$ cat config.mk
export PLATFORM = ihp-sg13g2
export DESIGN_NAME = preg_handshake
export DESIGN_NICKNAME = d
export VERILOG_FILES = /design/src/rtl/preg_handshake_pkg.sv /design/src/rtl/preg_handshake.sv
export SDC_FILE = /design/constraint.sdc
export NUM_CORES = 1
export LEC_CHECK = 0
export ABC_AREA = 1
export BUFFER_PORTS_ARGS = -buffer_cell sg13g2_buf_2
export CORE_MARGIN = 18
export CORE_UTILIZATION = 50
export DETAILED_ROUTE_END_ITERATION = 12
export PLACE_DENSITY = 0.79
export SLEW_MARGIN = 40
export SYNTH_ARGS = -nofsm -noshare
export SYNTH_HDL_FRONTEND = slang
export SYNTH_SLANG_ARGS = --single-unit
export TNS_END_PERCENT = 10
$ cat constraint.sdc
create_clock -name i_clk -period 2.2 [get_ports i_clk]
set_input_delay 0.22 -clock i_clk [delete_from_list [all_inputs] [get_ports i_clk]]
set_output_delay 0.22 -clock i_clk [all_outputs]
set_load 0.02 [all_outputs]
$ cat src/rtl/preg_handshake_pkg.sv
// preg_handshake_pkg: shared pipeline-stage types, payload structs and defaults.
package preg_handshake_pkg;
  localparam int DATA_WIDTH_DEF = 64;
  typedef enum logic [1:0] {EMPTY = 2'd0, FULL = 2'd1, SKID = 2'd2} state_t;
  // Execute-to-memory payload; callers cast it to DATA_WIDTH.
  typedef struct packed {
    logic [4:0]  rd;
    logic        rd_we;
    logic        mem_rd;
    logic        mem_wr;
    logic [1:0]  mem_size;
    logic [31:0] addr;
    logic [21:0] rsvd;
  } ex_mem_t;
endpackage

$ cat src/rtl/preg_handshake.sv
// preg_handshake: valid/ready pipeline-stage register with flush and optional skid entry.
module preg_handshake
  import preg_handshake_pkg::*;
#(
  parameter int DATA_WIDTH     = DATA_WIDTH_DEF,
  parameter int SKID_EN        = 1,
  parameter int CLEAR_ON_FLUSH = 0
) (
  input  logic                  i_clk,
  input  logic                  i_arstn,
  input  logic                  i_valid,
  output logic                  o_ready,
  input  logic [DATA_WIDTH-1:0] i_data,
  input  logic                  i_flush,
  output logic                  o_valid,
  input  logic                  i_ready,
  output logic [DATA_WIDTH-1:0] o_data,
  output logic                  o_skid_full
);
  logic w_acc;
  logic w_dlv;
  assign w_acc = i_valid & o_ready;
  assign w_dlv = o_valid & i_ready;
  generate
    if (SKID_EN != 0) begin : g_skid
      state_t r_state, w_state_nxt;
      logic [DATA_WIDTH-1:0] r_main, r_skid;
      logic w_load_main, w_load_skid, w_promote;
      assign o_ready     = r_state != SKID;
      assign o_valid     = r_state != EMPTY;
      assign o_skid_full = r_state == SKID;
      assign o_data      = r_main;
      always_ff @(posedge i_clk or negedge i_arstn)
        if (!i_arstn) r_state <= EMPTY;
        else r_state <= w_state_nxt;
      always_comb begin
        w_state_nxt = r_state;
        w_load_main = 1'b0;
        w_load_skid = 1'b0;
        w_promote   = 1'b0;
        if (i_flush) w_state_nxt = EMPTY;
        else
          case (r_state)
            EMPTY: if (w_acc) begin
              w_state_nxt = FULL;
              w_load_main = 1'b1;
            end
            FULL: if (w_acc && w_dlv) w_load_main = 1'b1;
              else if (w_acc) begin
                w_state_nxt = SKID;
                w_load_skid = 1'b1;
              end else if (w_dlv) w_state_nxt = EMPTY;
            SKID: if (w_dlv) begin
              w_state_nxt = FULL;
              w_promote   = 1'b1;
            end
            default: w_state_nxt = EMPTY;
          endcase
      end
      // Loads are already suppressed under flush; only the optional clear remains.
      always_ff @(posedge i_clk or negedge i_arstn)
        if (!i_arstn) begin
          r_main <= '0;
          r_skid <= '0;
        end else if (CLEAR_ON_FLUSH != 0 && i_flush) begin
          r_main <= '0;
          r_skid <= '0;
        end else begin
          if (w_load_main) r_main <= i_data;
          else if (w_promote) r_main <= r_skid;
          if (w_load_skid) r_skid <= i_data;
        end
    end else begin : g_pass
      logic r_valid;
      logic [DATA_WIDTH-1:0] r_main;
      assign o_ready     = i_ready | ~r_valid;
      assign o_valid     = r_valid;
      assign o_skid_full = 1'b0;
      assign o_data      = r_main;
      always_ff @(posedge i_clk or negedge i_arstn)
        if (!i_arstn) begin
          r_valid <= 1'b0;
          r_main  <= '0;
        end else begin
          r_valid <= i_flush ? 1'b0 : w_acc ? 1'b1 : w_dlv ? 1'b0 : r_valid;
          if (CLEAR_ON_FLUSH != 0 && i_flush) r_main <= '0;
          else if (w_acc && !i_flush) r_main <= i_data;
        end
    end
  endgenerate
endmodule

==> impl_metrics.ini, run 1 <==
[setup_path]
critical_path_class = flop to flop
crit_buf_inv = 4
slowest_stage = dfrbpq_1
reg2reg_slack_ns = 0.67
critPathTopFamily = buffers and inverters
r2r_cells = 10
crit_chain = inv_8 -> nor2b_2 -> nand2_2 -> nand2_2 -> nand2_2 -> buf_2 -> buf_1 -> buf_1 -> nand3_1 -> nand2_2
rr_endpoint = o_data[32]$_DFFE_PN0P_
start_kind = flop
critPathMaxStageDelay_ns = 0.25
critPathRequiredTime_ns = 2.45
r2r-start = g_skid.r_state[1]$_DFFE_PN0P_
path_max_fanout = 8
cpMostUsedCell = nand2_2
arrival_ns = 1.78
crit_path_end_kind = flop

[power]
switchingPower_mw = 1.90
ir_worst_vdd_mv = 6.89
p_int_mw = 6.91
sequentialPowerShare_pct = 50.6
power_density_mw_per_mm2 = 582
comb_power_share_pct = 15.1
p_clk_share_pct = 34.3
p_sw_share_pct = 21.6
p_leak_nw = 762

[timing]
maxSlewHeadroom_pct = 82.4
maxSlewViolCount = 0
fin_crit_sh_pct = 69.5
setup_viol = 0
min_period_ns = 1.53
finalSetupTns_ns = 0
fin_worst_skew_ns = 0.00471
timing.hold.ws_ns = 0.0468
tightest_slew_ns = 0.442
fmax_mhz = 654
grt_setup_unrepaired = false
drv_fanout = 1
hold_violations = 0

[clock_network]
insertion_delay_ns = 0.37
cts_hold_buf = 0
clock_sinks = 130
cts-resized-gates = 0
cts_buffer_depth = 3
numCtsBuffers = 49
cts_tree = built
clk_pin_slew_worst_paths_ns = 0.03
clock-root-buffer = buf_8
cts.htree.levels = 5
cts_setup_buffers = 0

[synth]
synth.top_cell.area_share_pct = 49.3
syn_area_sq_mm = 0.0129
ys_seq_elements = 130
synth_area_per_cell_sq_um = 16.4
ys_seq_area_share_pct = 49.3
syn_nets = 859
synth_top_cell_by_area = dfrbpq_1
synth_flop_cell = dfrbpq_1
synth_common_cells = nand2_2 (172), nand2_1 (157), nand3_1 (133)
syn_inst = 790
yosysUniqueCellTypes = 18
synth_area_leaders = dfrbpq_1 (49%), nand2_2 (14%), nand3_1 (9.3%)
yosysMostFrequentCell = nand2_2
ys_warn_count = 1

[detailed_routing]
wl_metal4_microns = 208
metal2_length_microns = 12500
drtPass1Iterations = 4
drt_iter0_markers = 252
top_layer = Metal4
viasPerCell = 5.48
metal3_length_microns = 10900
wl_microns = 23600
vias = 5607
antenna_left = 0
wire_per_inst_microns = 23.1
remaining_drc_errors = 0

[outcome]
violations = max-fanout violations
outcome = finished, violations left

[floorplanning]
die_w_microns = 197
die-height_microns = 197
die_area_sq_mm = 0.0387
coreArea_sq_mm = 0.0255
rows = 42
start_util_pct = 50.8
pin_count = 136
tapCellCount = 0

[grt]
grt_pass1_wl_microns = 37900
grt_pass1_vias = 6078
grt_antenna_before_repair = 0
grt_max_degree = 17
grt-ovfl-total = 0
grtUsageTotal_pct = 8.34

[min_path]
hold_depth = 3
holdPathEnd = g_skid.r_skid[48]$_DFFE_PN0P_
hold_class = input pin to flop
min_from = i_data[48]

[placed_design]
dp_hpwl_microns = 18200
portBuffers = 135
place_congestion = 0.532

[layout]
drive_gt1_share_pct = 36.0
antenna_cells = 0
synthToLayoutAreaGrowth_pct = 17.1
nNetsFinal = 1092

[flow_run]
drv_cap = 0
-- per-stage QoR --
stage                     power [mW]  utilization, %  cells  setup slack [ns]  cell area, sq um
after floorplan                 5.39               -    790              1.17             12900
after global placement          5.78            53.5    972             0.649             13600
after detailed placement        5.82            53.5    972             0.656             13600
after CTS                       8.86            59.5   1023             0.675             15100
after global routing            9.16            59.5   1023             0.516             15100
final                           8.81            59.5   1023             0.671             15100
-- layer usage --
layer / track usage, % / up-vias
Metal1: - / 3077
Metal2: 20.0 / 2476
Metal3: 14.0 / 54
Metal4: 0.0345 / 0
Metal5: 0 / -
-- cells in the final DEF, fill, tap and decap left out, types with 3 or more instances in the layout --
cell      netlist  layout
nand2_2       172     172
nand2_1       157     157
buf_2           3     141
nand3_1       133     133
dfrbpq_1      130     130
buf_1           6      98
inv_1          66      68
o21ai_1        65      65
buf_8          17      33
buf_16         12      16
inv_2           3       3
-- worst register-to-register path, stage by stage, from the launching register on --
cell and delay [ns]:
dfrbpq_1 0.25, inv_8 0.04, nor2b_2 0.09, nand2_2 0.05
nand2_2 0.10, nand2_2 0.12, buf_2 0.16, buf_1 0.19
buf_1 0.23, nand3_1 0.14, nand2_2 0.06
-- power groups by stage --
stage	combinational [mW]	clock (mW)	sequential, mW
floorplan	0.772	0	4.62
global placement	1.31	0	4.47
detailed placement	1.34	0	4.48
CTS	1.35	3.05	4.46
global route	1.48	3.16	4.52
finish	1.33	3.02	4.46
-- cells by family (layout without fill, tap and decap cells) --
family / count (synthesis) / after routing / synth area share [%]
AND/OR/NAND/NOR: 467 / 467 / 33.0
flip-flops: 130 / 130 / 49.3
buffers and inverters: 127 / 360 / 13.1
AO/OA/AOI/OAI: 66 / 66 / 4.63
-- how the worst max path moves through the flow --
stage,start,endpoint,cells after the start
after floorplan,g_skid.r_state[1]$_DFFE_PN0P_,o_data[0]$_DFFE_PN0P_,10
after CTS,g_skid.r_state[1]$_DFFE_PN0P_,o_data[32]$_DFFE_PN0P_,10
after global routing,g_skid.r_state[0]$_DFFE_PN0P_,g_skid.r_skid[50]$_DFFE_PN0P_,8
after global placement,i_valid,g_skid.r_skid[50]$_DFFE_PN0P_,8
after detailed placement,i_valid,g_skid.r_skid[50]$_DFFE_PN0P_,8
final,g_skid.r_state[1]$_DFFE_PN0P_,o_data[32]$_DFFE_PN0P_,10
-- area by class of cell --
cell class,count,area (sq um)
Sequential cell,130,6370
Inverter,70,399
Clock buffer,49,1500
Timing Repair Buffer,239,1990
Clock inverter,2,10.9
Fill cell,1361,10300
Multi-Input combinational cell,533,4860
-- flip-flops by register name, summed over array words and instances (netlist names) --
name / flops
o_data: 64
g_skid.r_state: 2
g_skid.r_skid: 64
Power figures use the tool's default switching activity.
==> run 2: changes to the inputs <==
==> constraint.sdc (replaced) <==
create_clock -name i_clk -period 1.6 [get_ports i_clk]
set_input_delay 0.16 -clock i_clk [delete_from_list [all_inputs] [get_ports i_clk]]
set_output_delay 0.16 -clock i_clk [all_outputs]
set_load 0.02 [all_outputs]
==> run 2 against run 1 <==
  * The flow still finishes with violations (max-fanout violations)
  * Setup slack got worse by 0.40 ns
  * Clock power rose by 38%
  * Critical endpoint is now o_data[9]$_DFFE_PN0P_
  * Cell area rose by 6.8%
  * Largest cell class unchanged
  * Non-clock buffer count rose by 67
  * Sequential power rose by 37%
==> impl_metrics.ini, run 2 (synthesis gave the netlist of run 1 again) <==
[power]
p_clk_share_pct = 34.0
comb_power_share_pct = 15.9
p_sw_share_pct = 21.7
sequentialPowerShare_pct = 50.1
p_int_mw = 9.58
power_density_mw_per_mm2 = 757
switchingPower_mw = 2.65
p_leak_nw = 719
ir_worst_vdd_mv = 18.6

[clock_network]
cts.htree.levels = 5
cts-resized-gates = 0
numCtsBuffers = 49
clk_pin_slew_worst_paths_ns = 0.02
insertion_delay_ns = 0.37
cts_setup_buffers = 0
clock-root-buffer = buf_8
clock_sinks = 130
cts_tree = built
cts_buffer_depth = 3
cts_hold_buf = 51

[detailed_routing]
drt_iter0_markers = 272
wl_microns = 25300
antenna_left = 0
drtPass1Iterations = 4
wire_per_inst_microns = 23.2
vias = 5845
metal3_length_microns = 11300
metal2_length_microns = 13500
remaining_drc_errors = 0
wl_metal4_microns = 475
viasPerCell = 5.36

[grt]
grtUsageTotal_pct = 8.81
grt_antenna_before_repair = 0
grt_max_degree = 17
grt_pass1_vias = 6271
grt_pass1_wl_microns = 39800
grt-ovfl-total = 0

[placed_design]
dp_hpwl_microns = 18800
portBuffers = 135
place_congestion = 0.536
place_ws_ns = 0.257

[timing]
grt_setup_unrepaired = false
fin_worst_skew_ns = 0.00726
maxSlewViolCount = 0
fin_crit_sh_pct = 83.3
setup_viol = 0
hold_violations = 0
drv_fanout = 1
finalSetupTns_ns = 0
fin_ws_ns = 0.268
maxSlewHeadroom_pct = 90.1
min_period_ns = 1.33
fmax_mhz = 751
tightest_slew_ns = 0.249

[setup_path]
start_kind = flop
critPathRequiredTime_ns = 1.85
path_max_fanout = 8
crit_path_end_kind = flop
critical_path_class = flop to flop
arrival_ns = 1.58

[layout]
antenna_cells = 0
drive_gt1_share_pct = 34.7
synthToLayoutAreaGrowth_pct = 25.1
nNetsFinal = 1159
nFillCells = 1290
final_cell_mix = nand2_2 (172), nand2_1 (157), buf_2 (147)
final_common_cell = nand2_2

[floorplanning]
die_area_sq_mm = 0.0387
coreArea_sq_mm = 0.0255
rows = 42
start_util_pct = 50.8
die-height_microns = 197
die_w_microns = 197
pin_count = 136
tapCellCount = 0

[flow_run]
drv_cap = 0

[min_path]
hold_class = input pin to flop

[outcome]
outcome = finished, violations left
violations = max-fanout violations
[run 2: cell count changes in the layout (fill, tap and decap cells not counted)]
cell           before  now
buf_1              98  103
buf_2             141  147
buf_8              33   37
dlygate4sd3_1       0   52
[run 2: worst paths after layout]
path | startpoint | to | slack (ns) | depth (start not counted)
worst max register to register | g_skid.r_state[1]$_DFFE_PN0P_ | o_data[9]$_DFFE_PN0P_ | 0.27 | 9
min in group asynchronous | i_arstn | o_data[61]$_DFFE_PN0P_ | 0.05 | 1
worst min-delay path | i_data[24] | g_skid.r_skid[24]$_DFFE_PN0P_ | 0.01 | 3
max in group asynchronous | i_arstn | g_skid.r_skid[63]$_DFFE_PN0P_ | 1.02 | 3
worst max-delay path | g_skid.r_state[1]$_DFFE_PN0P_ | o_data[9]$_DFFE_PN0P_ | 0.27 | 9
worst min register to register | g_skid.r_skid[52]$_DFFE_PN0P_ | g_skid.r_skid[52]$_DFFE_PN0P_ | 0.29 | 2
[run 2: routing by layer]
metal	GRT usage, %	part of all wire, %
Metal4	0.0115	1.9
Metal3	14.2	45
Metal5	0	0
Metal2	21.9	53
[run 2: power by group through the flow]
| stage | registers (mW) | clock network (mW) | logic, mW |
|---|---|---|---|
| finish | 6.13 | 4.16 | 1.94 |
| global route | 6.21 | 4.36 | 2.16 |
| CTS | 6.14 | 4.19 | 1.96 |
| detailed placement | 6.16 | 0 | 1.86 |
| global placement | 6.14 | 0 | 1.82 |
| floorplan | 6.35 | 0 | 1.06 |
[run 2: area by class of cell]
class	count	area, sq um	share of cell area [%]
inverters	70	399	2.47
repair buffers	306	3020	18.7
clock buffers	49	1500	9.30
clock inverters	2	10.9	0.0673
multi-input cells	533	4860	30.1
flip-flops and latches	130	6370	39.4
[run 2: worst max-delay path, cell delays in order (launching register included)]
cell and delay (ns):
dfrbpq_1 0.25, inv_8 0.04, nor2b_2 0.09, nand2_2 0.05, nand2_2 0.10, nand2_2 0.12, buf_2 0.17, buf_1 0.20
nand3_1 0.13, nand2_2 0.06
[run 2: per-stage QoR]
stage | hold WS (ns) | instance area (sq um) | util (%) | instances | power (mW)
floorplan | 0.257 | 12900 | - | 790 | 7.41
global placement | 0.277 | 13800 | 54.2 | 987 | 7.96
detailed placement | 0.281 | 13800 | 54.2 | 987 | 8.03
CTS | 0.000121 | 16200 | 63.5 | 1089 | 12.3
global route | 0.00476 | 16200 | 63.5 | 1090 | 12.7
finish | 0.0130 | 16200 | 63.5 | 1090 | 12.2
==> run 3: changes to the inputs <==
--- a/config.mk
+++ b/config.mk
@@ -10,7 +10,7 @@
 export CORE_MARGIN = 18
 export CORE_UTILIZATION = 50
 export DETAILED_ROUTE_END_ITERATION = 12
-export PLACE_DENSITY = 0.79
+export PLACE_DENSITY = 0.82
 export SLEW_MARGIN = 40
 export SYNTH_ARGS = -nofsm -noshare
 export SYNTH_HDL_FRONTEND = slang
==> constraint.sdc (replaced) <==
create_clock -name i_clk -period 1.2 [get_ports i_clk]
set_input_delay 0.12 -clock i_clk [delete_from_list [all_inputs] [get_ports i_clk]]
set_output_delay 0.12 -clock i_clk [all_outputs]
set_load 0.02 [all_outputs]
==> run 3 against run 2 <==
  * The run still ends with max-fanout violations unresolved
  * First-iteration DRC count up 35%
  * Clock skew down 0.0021 ns
  * Register-to-register slack worse by 0.20 ns
  * Die area unchanged
  * Critical path depth up 1
  * Cell count up 1.6%
  * Combinational power up 39%
  * Global-route usage up 0.093 points
  * Utilization up 2.2 points
  * Via count up 2.3%
  * Clock power up 33%
  * Largest power group unchanged
  * Highest routed layer is now Metal5
==> impl_metrics.ini, run 3 (synthesis gave the netlist of run 1 again) <==
[grt]
grt-ovfl-total = 0
grtUsageTotal_pct = 8.90
grt_pass1_vias = 6248
grt_max_degree = 17
grt_pass1_wl_microns = 40100
grt_antenna_before_repair = 0

[detailed_routing]
remaining_drc_errors = 0
drtPass1Iterations = 4
metal3_length_microns = 10600
metal2_length_microns = 14400
vias = 5979
wire_per_inst_microns = 23.0
viasPerCell = 5.40
wl_microns = 25500
drt_iter0_markers = 368
antenna_left = 0
wl_metal4_microns = 480

[timing]
fin_ws_ns = 0.0706
fin_crit_sh_pct = 94.1
min_period_ns = 1.13
drv_fanout = 1
finalSetupTns_ns = 0
timing.hold.ws_ns = 0.0311
hold_violations = 0
maxSlewHeadroom_pct = 91.2
grt_setup_unrepaired = true
maxSlewViolCount = 0
setup_viol = 0
fin_worst_skew_ns = 0.00517
fmax_mhz = 885
tightest_slew_ns = 0.220

[setup_path]
critical_path_class = flop to flop
slowest_stage = dfrbpq_2
r2r_cells = 10
path_max_fanout = 8
crit_chain = inv_8 -> nor2b_2 -> nand2_2 -> nand2_2 -> buf_8 -> buf_2 -> buf_8 -> nand3_1 -> nand2_2 -> nand2_2
critPathMaxStageDelay_ns = 0.21
start_kind = flop
cpMostUsedCell = nand2_2
critPathRequiredTime_ns = 1.45
arrival_ns = 1.38
crit_path_end_kind = flop

[floorplanning]
rows = 42
coreArea_sq_mm = 0.0255
start_util_pct = 50.8
die_w_microns = 197
die_area_sq_mm = 0.0387
die-height_microns = 197
pin_count = 136
tapCellCount = 0

[placed_design]
place_congestion = 0.513
portBuffers = 135
dp_hpwl_microns = 18300
place_ws_ns = -0.0571

[power]
p_leak_nw = 705
p_total_mw = 16.4
ir_worst_vdd_mv = 11.2
power_density_mw_per_mm2 = 981

[outcome]
outcome = finished, violations left
violations = max-fanout violations

[layout]
final_util_pct = 65.7
final_common_cell = nand2_2
synthToLayoutAreaGrowth_pct = 29.5
nFillCells = 1215
nNetsFinal = 1176
final_cell_mix = nand2_2 (173), buf_2 (168), nand2_1 (156)
drive_gt1_share_pct = 38.8
antenna_cells = 0

[clock_network]
clk_pin_slew_worst_paths_ns = 0.02
cts_tree = built
cts_buffer_depth = 3
numCtsBuffers = 49
insertion_delay_ns = 0.37
clock_sinks = 130
cts.htree.levels = 5
clock-root-buffer = buf_8

[min_path]
hold_class = input pin to async pin

[flow_run]
drv_cap = 0
## run 3: cell count changes in the layout (fill, tap and decap cells not counted), sizes merged
cell and delta:
buf +5, dlygate4sd3 +12
## run 3: critical path: cells and delay by family (launching register included)
kind,cells,cell delay (ns)
flops,1,0.21
simple gates,6,0.46
buf+inv,4,0.35
## run 3: through the flow
stage               instances  cell area (sq um)
CTS                      1104              16700
detailed placement        988              14100
global route             1107              16700
finish                   1107              16700
global placement          985              14100
floorplan                 790              12900
## run 3: power by group
part,switching (mW),internal [mW],total (mW)
Clock,1.58,3.95,5.52
Combinational,1.50,1.21,2.70
Sequential,0.473,7.72,8.19
Total,3.55,12.9,16.4
## run 3: timing repair
item | 4_1_cts | 5_1_grt
setup buffers | 1 | 3
endpoints found under the hold margin | 64 | 0
cloned | 0 | 0
resized for setup | 2 | 14
setup endpoints to repair | 12 | 81
pin swaps | 1 | 0
hold buffers | 64 | 0
## run 3: metal layers
metal / GRT usage, % / up-vias / part of all wire [%]
Metal1: - / 3240 / -
Metal2: 23.1 / 2647 / 56
Metal3: 13.5 / 90 / 42
Metal4: 0.0919 / 2 / 1.9
Metal5: 0 / - / 0.020
## run 3: path summary, 6_finish.rpt
kind	startpoint	endpoint	slack, ns
worst max register to register	g_skid.r_state[1]$_DFFE_PN0P_	o_data[12]$_DFFE_PN0P_	0.07
max in group asynchronous	i_arstn	o_data[47]$_DFFE_PN0P_	0.70
worst min register to register	g_skid.r_skid[44]$_DFFE_PN0P_	g_skid.r_skid[44]$_DFFE_PN0P_	0.29
worst max-delay path	g_skid.r_state[1]$_DFFE_PN0P_	o_data[12]$_DFFE_PN0P_	0.07
min in group i_clk	i_ready	g_skid.r_state[0]$_DFFE_PN0P_	0.05
worst min-delay path	i_arstn	g_skid.r_skid[58]$_DFFE_PN0P_	0.03
## run 3: area by class of cell
type	count	area (sq um)	share of cell area [%]
Clock buffer	49	1500	8.99
Sequential cell	130	6370	38.1
Inverter	70	403	2.41
Multi-Input combinational cell	533	4870	29.1
Clock inverter	2	10.9	0.0651
Timing Repair Buffer	323	3570	21.4
